**src/rtl/debounce_pkg.sv**
```systemverilog
// Shared types and default constants for the push-button debouncer.
// The state enum lives here so that other blocks can decode the FSM state.
package debounce_pkg;

    typedef enum logic [1:0] {
        ST_LOW       = 2'd0,
        ST_WAIT_HIGH = 2'd1,
        ST_HIGH      = 2'd2,
        ST_WAIT_LOW  = 2'd3
    } btn_state_e;

    localparam int SYNC_STAGES_DEF = 2;
    localparam int CNT_WIDTH_DEF   = 20;
    localparam int HOLD_WIDTH_DEF  = 26;

endpackage

```
**src/rtl/sync_ff.sv**
```systemverilog
// Generic multi-flop synchronizer for a single asynchronous level.
// Intended for reuse on any asynchronous input; STAGES must be at least 2.
module sync_ff #(
    parameter int STAGES = 2
) (
    input  logic clk_i,
    input  logic rst_ni,
    input  logic d_i,
    output logic q_o
);

    logic [STAGES-1:0] sync_q;

    // Shift the raw level through the flop chain; the last flop is the safe copy.
    always_ff @(posedge clk_i or negedge rst_ni) begin
        if (!rst_ni) begin
            sync_q <= '0;
        end else begin
            sync_q <= {sync_q[STAGES-2:0], d_i};
        end
    end

    assign q_o = sync_q[STAGES-1];

endmodule

```
**src/rtl/btn_debounce.sv**
```systemverilog
// Push-button debouncer: synchronizer, stability-window FSM, edge pulses.
// Optional long-press detection is compiled in with `define BTN_DEBOUNCE_HOLD_EN;
// without it hold_o is tied low and no hold counter exists.
// A new level must be seen on btn_sync for 2**CNT_WIDTH consecutive cycles
// (entry cycle included) before btn_o follows it.
module btn_debounce
    import debounce_pkg::*;
#(
    parameter int SYNC_STAGES = SYNC_STAGES_DEF,
    parameter int CNT_WIDTH   = CNT_WIDTH_DEF,
    parameter int HOLD_WIDTH  = HOLD_WIDTH_DEF
) (
    input  logic clk_i,
    input  logic rst_ni,
    input  logic btn_i,
    output logic btn_o,
    output logic rise_o,
    output logic fall_o,
    output logic hold_o
);

    // Last count value seen before commit: the entry cycle plus
    // 2**CNT_WIDTH-1 counted cycles make up the full stability window,
    // so the counter would reach 2**CNT_WIDTH-1 on the commit edge and never wraps.
    localparam logic [CNT_WIDTH-1:0] CNT_LAST = {{(CNT_WIDTH-1){1'b1}}, 1'b0};

    // Elaboration-time guards on the parameter ranges.
    if (SYNC_STAGES < 2 || SYNC_STAGES > 4) begin : g_sync_stages_check
        $error("btn_debounce: SYNC_STAGES must be in 2..4");
    end
    if (CNT_WIDTH < 2) begin : g_cnt_width_check
        $error("btn_debounce: CNT_WIDTH must be at least 2");
    end
    if (HOLD_WIDTH < 1) begin : g_hold_width_check
        $error("btn_debounce: HOLD_WIDTH must be at least 1");
    end

    logic                 btn_sync;
    btn_state_e           state_q, state_d;
    logic [CNT_WIDTH-1:0] cnt_q, cnt_d;
    logic                 btn_q, btn_d;
    logic                 rise_q, rise_d;
    logic                 fall_q, fall_d;

    sync_ff #(
        .STAGES (SYNC_STAGES)
    ) u_sync (
        .clk_i  (clk_i),
        .rst_ni (rst_ni),
        .d_i    (btn_i),
        .q_o    (btn_sync)
    );

    // Register the FSM state, the stability counter and the registered outputs.
    always_ff @(posedge clk_i or negedge rst_ni) begin
        if (!rst_ni) begin
            state_q <= ST_LOW;
            cnt_q   <= '0;
            btn_q   <= 1'b0;
            rise_q  <= 1'b0;
            fall_q  <= 1'b0;
        end else begin
            state_q <= state_d;
            cnt_q   <= cnt_d;
            btn_q   <= btn_d;
            rise_q  <= rise_d;
            fall_q  <= fall_d;
        end
    end

    // Next-state logic: wait out the stability window, abandon it on any reversion.
    always_comb begin
        state_d = state_q;
        cnt_d   = '0;
        btn_d   = btn_q;
        rise_d  = 1'b0;
        fall_d  = 1'b0;
        case (state_q)
            ST_LOW: begin
                if (btn_sync) begin
                    state_d = ST_WAIT_HIGH;
                end
            end
            ST_WAIT_HIGH: begin
                if (!btn_sync) begin
                    state_d = ST_LOW;
                end else if (cnt_q == CNT_LAST) begin
                    state_d = ST_HIGH;
                    btn_d   = 1'b1;
                    rise_d  = 1'b1;
                end else begin
                    cnt_d = cnt_q + CNT_WIDTH'(1);
                end
            end
            ST_HIGH: begin
                if (!btn_sync) begin
                    state_d = ST_WAIT_LOW;
                end
            end
            ST_WAIT_LOW: begin
                if (btn_sync) begin
                    state_d = ST_HIGH;
                end else if (cnt_q == CNT_LAST) begin
                    state_d = ST_LOW;
                    btn_d   = 1'b0;
                    fall_d  = 1'b1;
                end else begin
                    cnt_d = cnt_q + CNT_WIDTH'(1);
                end
            end
            default: begin
                state_d = ST_LOW;
            end
        endcase
    end

    assign btn_o  = btn_q;
    assign rise_o = rise_q;
    assign fall_o = fall_q;

`ifdef BTN_DEBOUNCE_HOLD_EN
    localparam logic [HOLD_WIDTH-1:0] HOLD_MAX = '1;

    logic [HOLD_WIDTH-1:0] hold_cnt_q;
    logic                  hold_done_q;
    logic                  hold_q;

    // Count time spent in ST_HIGH; fire once per press when the count saturates.
    // The fired flag survives release bounces and is only cleared once the button is low.
    always_ff @(posedge clk_i or negedge rst_ni) begin
        if (!rst_ni) begin
            hold_cnt_q  <= '0;
            hold_done_q <= 1'b0;
            hold_q      <= 1'b0;
        end else begin
            hold_q <= 1'b0;
            if (state_q == ST_HIGH) begin
                if (hold_cnt_q != HOLD_MAX) begin
                    hold_cnt_q <= hold_cnt_q + HOLD_WIDTH'(1);
                end else if (!hold_done_q) begin
                    hold_q      <= 1'b1;
                    hold_done_q <= 1'b1;
                end
            end else begin
                hold_cnt_q <= '0;
            end
            if (state_q == ST_LOW || state_q == ST_WAIT_HIGH) begin
                hold_done_q <= 1'b0;
            end
        end
    end

    assign hold_o = hold_q;
`else
    assign hold_o = 1'b0;
`endif

endmodule
```
**config.mk**
```make
export PLATFORM = asap7
export DESIGN_NAME = btn_debounce
export DESIGN_NICKNAME = d
export VERILOG_FILES = /design/src/rtl/debounce_pkg.sv /design/src/rtl/sync_ff.sv /design/src/rtl/btn_debounce.sv
export SDC_FILE = /design/constraint.sdc
export NUM_CORES = 1
export LEC_CHECK = 0
export BUFFER_PORTS_ARGS = -buffer_cell BUFx2_ASAP7_75t_R
export CAP_MARGIN = 20
export CORE_ASPECT_RATIO = 1.75
export CORE_MARGIN = 1.5
export CORE_UTILIZATION = 54
export CORNER = WC
export DETAILED_ROUTE_END_ITERATION = 7
export HOLD_SLACK_MARGIN = 10.0
export PLACE_DENSITY = 0.76
export SYNTH_ARGS = -nofsm -noshare
export SYNTH_HDL_FRONTEND = slang
export SYNTH_SLANG_ARGS = --single-unit
export TNS_END_PERCENT = 10
```
**constraint.sdc**
```tcl
# times in ps, capacitances in fF
create_clock -name clk_i -period 432 [get_ports clk_i]
set_input_delay 43.2 -clock clk_i [delete_from_list [all_inputs] [get_ports clk_i]]
set_output_delay 43.2 -clock clk_i [all_outputs]
set_load 2 [all_outputs]
```
==> results.md, run 1 <==
* Leak at 239.4 nW
* Max frequency at 2391 MHz
* Max-slew headroom at the worst pin at 47.56%
* Global-route wire length before repair at 532 um
* Half-perimeter wire length of the detailed placement result at 251.6 um
* Wire length on M2 at 103 um
* Final Wtd Congestion at 0.5182
* Number of distinct library cell variants in the gate-level netlist after synthesis at 23
* Top Ports at 7
* Number of max-cap violations at 0
* Required @ worst endpoint at 510 ps
* Run status: completed
* End of the worst register-to-register path: cnt_q[1]$_DFF_PN0_
* Final Routed Wirelength at 320 um
* Antenna-violating nets left at 0
* Number of standard cells in the final layout excluding fillers at 239
* Warning count from the yosys run at 1
* Maximum net fanout on the critical path at 12
* Final number of setup-violating endpoints at 0
* Total clock buffers created by CTS at 3
* Worst hold-check path type: in2async
* Largest net degree at the start of global routing at 28
* Ratio of total power to cell area at 2817 nW/um2
* Drt drc at 0
* Tightest hold margin at 27.21 ps
* Cell area after synthesis at 21.02 um2
* Worst-case reg-to-reg path depth at 5
* Effective utilization at floorplan at 55.25%
* Number of diodes added for antenna fixing at 0
* Proportion of synthesized chip area in sequential cells at 48.68%
* Number of standard-cell rows in the floorplan at 30
* Clock buffer depth at 2
* Clock Sinks at 27
* Accumulated negative setup slack at 0 ps
* Net count, final at 183
* Detailed-routing iteration count for the pre-antenna-repair pass at 4
* Share of Yosys cell area claimed by the top area cell type at 48.68%
* DR WL M3 at 185 um
* H-tree depth reported by CTS at 1
* Wire length per cell after detailed routing at 1.339 um
* Vias in the first global route at 1,266
* Post-detailed-placement cell area at 23.84 um2
* Startpoint class of the critical path: flop
* Worst-case setup margin in the final layout at 13.69 ps
* Total M4 wirelength after detailed routing at 16 um
* Max Slew Vio Count at 0
* Launching element of the worst setup path: cnt_q[2]$_DFF_PN0_
* Routed via count at 1,310
* DIE HEIGHT at 11.25 um
* Worst ir drop on vdd at 0.001311 V
* Post-layout min period at 418.3 ps
* Worst EP arrival at 496 ps
* Clock root cell: BUFx2_ASAP7_75t_R
* Kind of critical path: reg2reg
* GRT Overall Usage at 4.702%
* Clock latency reported for the late side of the worst-skew pair at 77 ps
* Iter 0 DRT Violations at 26
* Post-route cell area at 24.80 um2
* Endpoints failing hold at 0
* Remaining Overflow, GRT at 0
* Clock transition at the registers of the reported paths at 67 ps
* RSZ-0062 raised after global routing: false
* Worst Setup Slack post-DPL at 12.08 ps
* Core footprint at 38.05 um2
* Startpoint of the lowest-slack register-to-register path: cnt_q[2]$_DFF_PN0_
* Mean cell area of the mapped netlist at 0.1569 um2
* Via density per instance at 5.481
* Overall die width at 7.716 um
* CP Capture Point: cnt_q[1]$_DFF_PN0_
* Slew at the pin closest to its max-slew limit at 167.8 ps
* Die area at 86.83 um2
* Share of cells above drive strength 1 at 35.75%
* Cell count after placement at 228
* CTS tree: built
* Ratio of final minimum period to clock period at 96.83%
* Setup skew after layout at 8.498 ps
* Synth Instances at 134
* Ranking of synthesized cells by area: DFFASRHQNx1_ASAP7_75t_R, OAI21x1_ASAP7_75t_R, BUFx6f_ASAP7_75t_R, OA211x2_ASAP7_75t_R, OR4x1_ASAP7_75t_R
* Area Overhead vs Synth at 17.96%
* Final-layout fill cell count at 198
* Synthesis-stage register bit count at 27
* Setup crit end kind: flop
* Leading area contributor after synthesis: DFFASRHQNx1_ASAP7_75t_R
* Setup slack of the worst register-to-register path at 14 ps
* Input/output buffers at 5
## registers in the layout, summed over array words and instances, names as in the netlist
name	cells
u_sync.sync_q	2
rise_o	1
btn_o	1
fall_o	1
cnt_q	20
state_q	2
## synthesized netlist by cell type (all sizes together)
cell type,number
AND2,6
AND3,7
AND4,1
AO21,1
BUF,14
DFFASRHQN,27
INV,10
NAND2,4
NOR2,3
NOR3,1
OA21,2
OA211,9
OA31,1
OAI21,13
OR2,8
OR3,8
OR4,7
OR5,5
TIEHI,1
TIELO,1
XNOR2,1
XOR2,4
## critical path: stages, from the launching register on
cell and delay, ps:
DFFASRHQNx1_ASAP7_75t_R 121, OR4x1_ASAP7_75t_R 66, OR5x1_ASAP7_75t_R 73, OA211x2_ASAP7_75t_R 72, BUFx3_ASAP7_75t_R 50, AND2x2_ASAP7_75t_R 35
## logic make-up (layout without fill, tap and decap cells)
logic type / after synthesis / count (layout) / synth area share (%)
DFF: 27 / 27 / 48.68
other: 2 / 28 / 0.4161
buffers and inverters: 24 / 43 / 10.06
AOI/OAI and AO/OA: 26 / 26 / 14.63
and+or+nand+nor: 50 / 50 / 22.40
xor gates and xnor gates: 5 / 5 / 3.814
## cell usage in the layout, fill, tap and decap left out
cell type / instances
BUFx3_ASAP7_75t_R: 2
NOR2x1_ASAP7_75t_R: 3
OA31x2_ASAP7_75t_R: 1
OR4x1_ASAP7_75t_R: 7
OR5x1_ASAP7_75t_R: 5
BUFx10_ASAP7_75t_R: 1
OAI21x1_ASAP7_75t_R: 13
AND3x1_ASAP7_75t_R: 7
XOR2x2_ASAP7_75t_R: 4
OR3x1_ASAP7_75t_R: 8
DFFASRHQNx1_ASAP7_75t_R: 27
TIELOx1_ASAP7_75t_R: 1
NAND2x1_ASAP7_75t_R: 4
OR2x2_ASAP7_75t_R: 8
TIEHIx1_ASAP7_75t_R: 27
AND4x1_ASAP7_75t_R: 1
OA21x2_ASAP7_75t_R: 2
OA211x2_ASAP7_75t_R: 9
AO21x1_ASAP7_75t_R: 1
XNOR2x2_ASAP7_75t_R: 1
BUFx2_ASAP7_75t_R: 30
INVx1_ASAP7_75t_R: 10
AND2x2_ASAP7_75t_R: 6
NOR3x1_ASAP7_75t_R: 1
## timing repair
| item | in CTS | in global routing |
|---|---|---|
| hold endpoints to repair | 28 | 0 |
| hold buffers | 5 | 0 |
| setup endpoints to repair | 0 | 7 |
| setup buffers | 0 | 2 |
| resized for setup | 0 | 2 |
## worst min path at each step
stage,start,end,depth (start not counted)
after global placement,btn_i,u_sync.sync_q[0]$_DFF_PN0_,1
final,rst_ni,u_sync.sync_q[0]$_DFF_PN0_,3
after global routing,btn_i,u_sync.sync_q[0]$_DFF_PN0_,4
after detailed placement,btn_i,u_sync.sync_q[0]$_DFF_PN0_,1
after CTS,btn_i,u_sync.sync_q[0]$_DFF_PN0_,4
after floorplan,rst_ni,btn_o$_DFFE_PN0P_,0
## routing by layer
metal / vias to the layer above / track usage [%] / part of all wire [%]
M7: - / 0 / 0
M3: 48 / 10.89 / 58
M2: 726 / 8.188 / 32
M6: 0 / 0 / 0
M5: 0 / 2.622 / 4.7
M4: 16 / 0.9126 / 5.0
M1: 520 / - / -
## layout make-up
type / instances / area, um2 / area share (%)
Sequential cell: 27 / 10.24 / 41.27
Multi-Input combinational cell: 81 / 8.588 / 34.63
Timing Repair Buffer: 29 / 2.143 / 8.642
Clock buffer: 4 / 0.4228 / 1.705
Tap cell: 60 / 1.750 / 7.055
Inverter: 10 / 0.4374 / 1.764
Tie cell: 28 / 1.225 / 4.938
## per-stage QoR
stage / power [mW] / util (%)
detailed placement: 0.04035 / 62.64
CTS: 0.07041 / 64.71
global placement: 0.04025 / 62.64
global route: 0.07254 / 65.17
finish: 0.06986 / 65.17
floorplan: 0.03896 / -
## power by group
| part | internal (mW) | switching [mW] |
|---|---|---|
| Clock | 0.0133 | 0.0167 |
| Combinational | 0.00182 | 0.00401 |
| Sequential | 0.0334 | 0.000473 |
| Total | 0.0485 | 0.0211 |
No activity file was read; power rests on OpenSTA's default activity.
==> run 2: changes to the inputs <==
--- a/config.mk
+++ b/config.mk
@@ -7,13 +7,15 @@
 export LEC_CHECK = 0
 export BUFFER_PORTS_ARGS = -buffer_cell BUFx2_ASAP7_75t_R
 export CAP_MARGIN = 20
+export CELL_PAD_IN_SITES_DETAIL_PLACEMENT = 0
+export CELL_PAD_IN_SITES_GLOBAL_PLACEMENT = 2
 export CORE_ASPECT_RATIO = 1.75
 export CORE_MARGIN = 1.5
-export CORE_UTILIZATION = 54
+export CORE_UTILIZATION = 39
 export CORNER = WC
 export DETAILED_ROUTE_END_ITERATION = 7
 export HOLD_SLACK_MARGIN = 10.0
-export PLACE_DENSITY = 0.76
+export PLACE_DENSITY_LB_ADDON = 0.1
 export SYNTH_ARGS = -nofsm -noshare
 export SYNTH_HDL_FRONTEND = slang
 export SYNTH_SLANG_ARGS = --single-unit
==> run 2 against run 1 <==
Against the previous run: combinational power is 4.3% higher; worst setup slack better by 1.4 ps; routed wire length is 13% higher; die area is 25% higher; first-iteration DRC count is 58% higher; cell area is 1.2% higher; via count is 3.0% higher; power is 7.2% lower; critical endpoint unchanged; largest power group unchanged.
==> results.md, run 2 (synthesis results as in run 1) <==
* Max frequency at 2399 MHz (was 2391 MHz)
* Leak at 237.8 nW (was 239.4 nW)
* Final Wtd Congestion at 0.5437 (was 0.5182)
* PostCTS Resize Cnt at 0 (unchanged)
* Total clock buffers created by CTS at 3 (unchanged)
* Post-layout min period at 416.9 ps (was 418.3 ps)
* Maximum net fanout on the critical path at 13 (was 12)
* Largest net degree at the start of global routing at 28 (unchanged)
* Clock buffer depth at 2 (unchanged)
* Remaining Overflow, GRT at 0 (unchanged)
* Antenna-violating nets left at 0 (unchanged)
* Vias in the first global route at 1,367 (was 1,266)
* Worst EP arrival at 503 ps (was 496 ps)
* Effective utilization at floorplan at 40.39% (was 55.25%)
* Iter 0 DRT Violations at 41 (was 26)
* Most frequent cells in the layout: BUFx2_ASAP7_75t_R, DFFASRHQNx1_ASAP7_75t_R, TIEHIx1_ASAP7_75t_R, OAI21x1_ASAP7_75t_R, INVx1_ASAP7_75t_R (unchanged)
* Final number of setup-violating endpoints at 0 (unchanged)
* Clock transition at the registers of the reported paths at 72 ps (was 67 ps)
* Die area at 108.7 um2 (was 86.83 um2)
* Kind of critical path: reg2reg (unchanged)
* Via density per instance at 5.375 (was 5.481)
* Registers with the most flip-flops: cnt_q x20, state_q x2, u_sync.sync_q x2 (unchanged)
* RSZ-0062 raised after global routing: false (unchanged)
* Overall die width at 8.550 um (was 7.716 um)
* Startpoint class of the critical path: flop (unchanged)
* Slew at the pin closest to its max-slew limit at 177.0 ps (was 167.8 ps)
* Required @ worst endpoint at 518 ps (was 510 ps)
* Clock root cell: BUFx2_ASAP7_75t_R (unchanged)
* Endpoints failing hold at 0 (unchanged)
* Drt drc at 0 (unchanged)
* Number of max-cap violations at 0 (unchanged)
* Final-layout fill cell count at 319 (was 198)
* DIE HEIGHT at 12.71 um (was 11.25 um)
* Share of cells above drive strength 1 at 36.46% (was 35.75%)
* Max Slew Vio Count at 0 (unchanged)
* Tightest hold margin at 26.84 ps (was 27.21 ps)
* Global-route wire length before repair at 617 um (was 532 um)
* Post-detailed-placement cell area at 24.44 um2 (was 23.84 um2)
* Core footprint at 52.05 um2 (was 38.05 um2)
* Post-route cell area at 25.09 um2 (was 24.80 um2)
* Area taken by multi-input logic gates at 8.588 um2 (unchanged)
* CTS tree: built (unchanged)
* Routed via count at 1,349 (was 1,310)
* Worst-case reg-to-reg path depth at 5 (unchanged)
* Net count, final at 185 (was 183)
* Footprint of the flip-flops and latches at 10.24 um2 (unchanged)
* Ratio of total power to cell area at 2584 nW/um2 (was 2817 nW/um2)
* Post-CTS Hold Buffers at 4 (was 5)
* Final Routed Wirelength at 363 um (was 320 um)
* Run status: completed (unchanged)
* GRT Overall Usage at 4.234% (was 4.702%)
* Area Overhead vs Synth at 19.35% (was 17.96%)
* Number of standard-cell rows in the floorplan at 35 (was 30)
* Ratio of final minimum period to clock period at 96.50% (was 96.83%)
* Half-perimeter wire length of the detailed placement result at 285.5 um (was 251.6 um)
* Max-slew headroom at the worst pin at 44.69% (was 47.56%)
* Setup skew after layout at 9.101 ps (was 8.498 ps)
* Most frequent standard cell in the layout excluding fill and tap cells: BUFx2_ASAP7_75t_R (unchanged)
* Clock Sinks at 27 (unchanged)
* H-tree depth reported by CTS at 1 (unchanged)
* Detailed-routing iteration count for the pre-antenna-repair pass at 2 (was 4)
* Worst ir drop on vdd at 0.001230 V (was 0.001311 V)
* Number of diodes added for antenna fixing at 0 (unchanged)
* Post-CTS setup buffers at 0 (unchanged)
* Most flops, register: cnt_q (unchanged)
* Wire length per cell after detailed routing at 1.446 um (was 1.339 um)
* Largest register FFs at 20 (unchanged)
* Worst hold-check path type: in2async (unchanged)
* Clock latency reported for the late side of the worst-skew pair at 78 ps (was 77 ps)
* Input/output buffers at 5 (unchanged)
* Setup crit end kind: flop (unchanged)
* Top Ports at 7 (unchanged)
[run 2: power by group]
part / total [mW] / internal, mW / switching, mW
sequential: 0.0338 / 0.0334 / 0.000317
clock: 0.0248 / 0.00739 / 0.0174
combinational: 0.00627 / 0.00190 / 0.00419
total: 0.0648 / 0.0427 / 0.0219
[run 2: final cells by class]
| class | count | area share [%] |
|---|---|---|
| sequential | 27 | 40.79 |
| multi-input combinational | 81 | 34.22 |
| timing repair buffer | 31 | 9.064 |
| tap | 70 | 8.135 |
| tie | 28 | 4.881 |
| inverter | 10 | 1.743 |
| clock buffer | 4 | 1.162 |
[run 2: routing by layer]
layer,global-route usage [%],wire [um]
M7,0,0
M5,1.175,6
M4,0.7273,9
M6,0,0
M2,7.901,128
M3,10.33,218
[run 2: path summary, 6_finish.rpt]
check,startpoint,end,slack (ps)
hold / removal,rst_ni,cnt_q[12]$_DFF_PN0_,27
min in group clk_i,btn_i,u_sync.sync_q[0]$_DFF_PN0_,29
max in group asynchronous,rst_ni,cnt_q[4]$_DFF_PN0_,357
setup reg to reg,cnt_q[8]$_DFF_PN0_,cnt_q[1]$_DFF_PN0_,15
setup / recovery,cnt_q[8]$_DFF_PN0_,cnt_q[1]$_DFF_PN0_,15
hold reg to reg,u_sync.sync_q[0]$_DFF_PN0_,u_sync.sync_q[1]$_DFF_PN0_,69
[run 2: worst max-delay path, cell delays in order, from the launching register on]
cell and delay [ps]:
DFFASRHQNx1_ASAP7_75t_R 132, OR4x1_ASAP7_75t_R 80, OR3x1_ASAP7_75t_R 54, OA211x2_ASAP7_75t_R 74, BUFx3_ASAP7_75t_R 49, AND2x2_ASAP7_75t_R 35
[run 2: stage by stage]
step                      cells  total power [mW]  TNS [ps]  util, %  setup slack (ps)
after detailed placement    242           0.04064         0    46.95             17.11
after CTS                   250           0.06484         0    48.07             14.59
after global routing        251           0.06686         0    48.21             4.402
after global placement      242           0.04055         0    46.95             20.80
after floorplan             160           0.03896    -156.7        -            -21.86
final                       251           0.06483         0    48.21             15.12
==> run 3: changes to the inputs <==
--- a/config.mk
+++ b/config.mk
@@ -5,6 +5,7 @@
 export SDC_FILE = /design/constraint.sdc
 export NUM_CORES = 1
 export LEC_CHECK = 0
+export ABC_AREA = 1
 export BUFFER_PORTS_ARGS = -buffer_cell BUFx2_ASAP7_75t_R
 export CAP_MARGIN = 20
 export CELL_PAD_IN_SITES_DETAIL_PLACEMENT = 0
==> run 3 against run 2 <==
Against the previous run: clock skew is essentially flat; worst setup slack improved by 18 ps; cell area grew 17%; power is 11% higher; count of clock-buffer cells in the layout unchanged; critical path depth increased by 2; global-route usage shrank 0.22 points; flip-flop and latch count unchanged; area after synthesis up 14%; first-iteration DRC count fell by 83%; non-clock buffer count down 6.
==> results.md, run 3 <==
* Run status: completed (unchanged)
* Required @ worst endpoint at 486 ps (was 518 ps)
* Delay-heaviest family, CP: simple AND/OR/NAND/NOR gates (unchanged)
* Antenna-violating nets left at 0 (unchanged)
* Total clock buffers created by CTS at 3 (unchanged)
* Worst Setup Slack post-DPL at 22.91 ps (was 17.11 ps)
* Ratio of total power to cell area at 2451 nW/um2 (was 2584 nW/um2)
* Post-detailed-placement cell area at 27.82 um2 (was 24.44 um2)
* Effective utilization at floorplan at 40.81% (was 40.39%)
* RSZ-0062 raised after global routing: false (unchanged)
* Post-layout min period at 399.3 ps (was 416.9 ps)
* Commonest cells post-synth: DFFASRHQNx1_ASAP7_75t_R, NAND2x1_ASAP7_75t_R, NOR2x1_ASAP7_75t_R, INVx1_ASAP7_75t_R, AND3x4_ASAP7_75t_R (was DFFASRHQNx1_ASAP7_75t_R, OAI21x1_ASAP7_75t_R, INVx1_ASAP7_75t_R, BUFx6f_ASAP7_75t_R, OA211x2_ASAP7_75t_R)
* Wire length per cell after detailed routing at 1.249 um (was 1.446 um)
* Post-synth top flop: DFFASRHQNx1_ASAP7_75t_R (unchanged)
* Area Overhead vs Synth at 22.29% (was 19.35%)
* Number of cells on the worst hold path at 4
* Number of distinct library cell variants in the gate-level netlist after synthesis at 26 (was 23)
* Ranking of synthesized cells by area: DFFASRHQNx1_ASAP7_75t_R, NAND2x1_ASAP7_75t_R, NOR2x1_ASAP7_75t_R, AND3x4_ASAP7_75t_R, INVx1_ASAP7_75t_R (was DFFASRHQNx1_ASAP7_75t_R, OAI21x1_ASAP7_75t_R, BUFx6f_ASAP7_75t_R, OA211x2_ASAP7_75t_R, OR4x1_ASAP7_75t_R)
* Number of max-cap violations at 0 (unchanged)
* Detailed-routing iteration count for the pre-antenna-repair pass at 2 (unchanged)
* H-tree depth reported by CTS at 1 (unchanged)
* Largest register FFs at 20 (unchanged)
* Slowest cell on the critical path: DFFASRHQNx1_ASAP7_75t_R (unchanged)
* PostCTS Resize Cnt at 0 (unchanged)
* Total M4 wirelength after detailed routing at 11 um (was 9 um)
* Largest net degree at the start of global routing at 17 (was 28)
* Synthesis-stage register bit count at 27 (unchanged)
* Cell area after synthesis at 24.00 um2 (was 21.02 um2)
* Clock latency reported for the late side of the worst-skew pair at 78 ps (about the same)
* Routed via count at 1,365 (was 1,349)
* Setup slack of the worst register-to-register path at 33 ps (was 15 ps)
* Drt drc at 0 (unchanged)
* Number of standard cells in the final layout excluding fillers at 289 (was 251)
* Max frequency at 2504 MHz (was 2399 MHz)
* Setup crit end kind: flop (unchanged)
* Accumulated negative setup slack at 0 ps (unchanged)
* Final core area utilization at 49.91% (was 48.21%)
* Core footprint at 58.80 um2 (was 52.05 um2)
* GRT Overall Usage at 4.018% (was 4.234%)
* Global-route wire length before repair at 615 um (was 617 um)
* Final Wtd Congestion at 0.5014 (was 0.5437)
* End of the worst register-to-register path: cnt_q[13]$_DFF_PN0_ (was cnt_q[1]$_DFF_PN0_)
* Clock buffer depth at 2 (unchanged)
* Kind of critical path: reg2reg (unchanged)
* Die area at 119.4 um2 (was 108.7 um2)
* Cell-by-cell listing of the critical path: NOR2x2 > NAND2x2 > NOR2x2 > BUFx3 > NAND3x1 > XOR2x2 > NOR2x1 (was OR4x1 > OR3x1 > OA211x2 > BUFx3 > AND2x2)
* Post-route cell area at 29.35 um2 (was 25.09 um2)
* Warning count from the yosys run at 1 (unchanged)
* Maximum net fanout on the critical path at 6 (was 13)
* Number of diodes added for antenna fixing at 0 (unchanged)
* Remaining Overflow, GRT at 0 (unchanged)
* Slew at the pin closest to its max-slew limit at 109.3 ps (was 177.0 ps)
* Tightest hold margin at 28.79 ps (was 26.84 ps)
* Hold path start: btn_i
* CTS tree: built (unchanged)
* Half-perimeter wire length of the detailed placement result at 282.6 um (was 285.5 um)
* Largest stage delay, worst path at 130 ps (was 132 ps)
* Max-slew headroom at the worst pin at 65.85% (was 44.69%)
* Share of flip-flops with an asynchronous set or reset at 100.0% (unchanged)
* Share of Yosys cell area claimed by the top area cell type at 42.65% (was 48.68%)
* Hold worst-path end: u_sync.sync_q[0]$_DFF_PN0_
* Ratio of final minimum period to clock period at 92.43% (was 96.50%)
* Leak at 269.5 nW (was 237.8 nW)
* Final number of setup-violating endpoints at 0 (unchanged)
* Wire length on M2 at 132 um (was 128 um)
* Max Slew Vio Count at 0 (unchanged)
* Leading area contributor after synthesis: DFFASRHQNx1_ASAP7_75t_R (unchanged)
* Iter 0 DRT Violations at 7 (was 41)
* Startpoint class of the critical path: flop (unchanged)
* Worst EP arrival at 454 ps (was 503 ps)
* Clock root cell: BUFx2_ASAP7_75t_R (unchanged)
* Overall die width at 8.929 um (was 8.550 um)
* Clock transition at the registers of the reported paths at 73 ps (was 72 ps)
* Vias in the first global route at 1,355 (was 1,367)
* Worst ir drop on vdd at 0.001718 V (was 0.001230 V)
* DR WL M3 at 210 um (was 218 um)
* Endpoints failing hold at 0 (unchanged)
* Critical path's most frequent cell: NOR2x2_ASAP7_75t_R
* DIE HEIGHT at 13.38 um (was 12.71 um)
* Sum of internal, switching and leakage power at 0.07194 mW (was 0.06483 mW)
* Number of standard-cell rows in the floorplan at 37 (was 35)
* Clock Sinks at 27 (unchanged)
* Setup skew after layout at 9.128 ps (was 9.101 ps)
* Worst hold-check path type: in2reg (was in2async)
* Top Ports at 7 (unchanged)
* Final-layout fill cell count at 341 (was 319)
* Launching element of the worst setup path: cnt_q[1]$_DFF_PN0_ (was cnt_q[8]$_DFF_PN0_)
* Final Routed Wirelength at 361 um (was 363 um)
* Most flops, register: cnt_q (unchanged)
* Input/output buffers at 5 (unchanged)
* Buffers plus inverters on the worst setup path at 1 (unchanged)
* Startpoint of the lowest-slack register-to-register path: cnt_q[1]$_DFF_PN0_ (was cnt_q[8]$_DFF_PN0_)
* Mean cell area of the mapped netlist at 0.1481 um2 (was 0.1569 um2)
* Registers with the most flip-flops: cnt_q x20, state_q x2, u_sync.sync_q x2 (unchanged)
* Via density per instance at 4.723 (was 5.375)
* Worst-case setup margin in the final layout at 32.69 ps (was 15.12 ps)
* Worst-case reg-to-reg path depth at 7 (was 5)
* Most frequent cells in the layout: NAND2x1_ASAP7_75t_R, DFFASRHQNx1_ASAP7_75t_R, TIEHIx1_ASAP7_75t_R, BUFx2_ASAP7_75t_R, NOR2x1_ASAP7_75t_R (was BUFx2_ASAP7_75t_R, DFFASRHQNx1_ASAP7_75t_R, TIEHIx1_ASAP7_75t_R, OAI21x1_ASAP7_75t_R, INVx1_ASAP7_75t_R)
* Cell count after placement at 270 (was 242)
* Net count, final at 219 (was 185)
* Synth Instances at 162 (was 134)
* Proportion of synthesized chip area in sequential cells at 42.65% (was 48.68%)
* Share of cells above drive strength 1 at 28.37% (was 36.46%)
==> run 3: metal layers <==
layer  share of wire (%)  vias to the layer above  track usage [%]
M5                   1.9                        0            1.297
M4                   3.0                        9           0.8708
M7                     0                        -                0
M6                     0                        0                0
M3                    58                       20            9.259
M2                    37                      765            7.857
M1                     -                      571                -
==> run 3: cells by family after synthesis <==
family          Yosys count  share of synthesized area, %
buf+inv                  26                         5.407
compound gates           13                         6.075
flops                    27                         42.65
simple gates             90                         42.83
other cells               2                        0.3645
xor+xnor                  4                         2.673
==> run 3: cell type report <==
type,instances,area (um2),share of cell area (%)
repair buffers,25,1.852,6.309
flip-flops and latches,27,10.24,34.87
multi-input cells,107,12.38,42.18
inverters,24,1.079,3.676
clock buffers,4,0.4228,1.441
tie cells,28,1.225,4.173
well taps,74,2.158,7.352
==> run 3: worst max-delay path by stage <==
stage,endpoint,depth (start not counted)
global placement,cnt_q[14]$_DFF_PN0_,7
detailed placement,cnt_q[14]$_DFF_PN0_,7
finish,cnt_q[13]$_DFF_PN0_,7
CTS,cnt_q[14]$_DFF_PN0_,7
global route,cnt_q[14]$_DFF_PN0_,7
floorplan,cnt_q[16]$_DFF_PN0_,7
==> run 3: report_power, final <==
| group | internal (mW) | total [mW] | leakage, nW | switching [mW] |
|---|---|---|---|---|
| combinational | 0.00195 | 0.00705 | 212 | 0.00489 |
| clock | 0.0133 | 0.0310 | 7.07 | 0.0177 |
| sequential | 0.0334 | 0.0339 | 50.8 | 0.000475 |
==> run 3: worst min-delay path, cell delays in order <==
cell and delay (ps):
BUFx2_ASAP7_75t_R 23, BUFx2_ASAP7_75t_R 26, BUFx2_ASAP7_75t_R 26, BUFx2_ASAP7_75t_R 26
==> run 3: what timing repair did <==
action	4_1_cts	5_1_grt
hold buffers	7	0
setup buffers	0	8
endpoints found under the setup margin	0	1
endpoints found under the hold margin	28	0
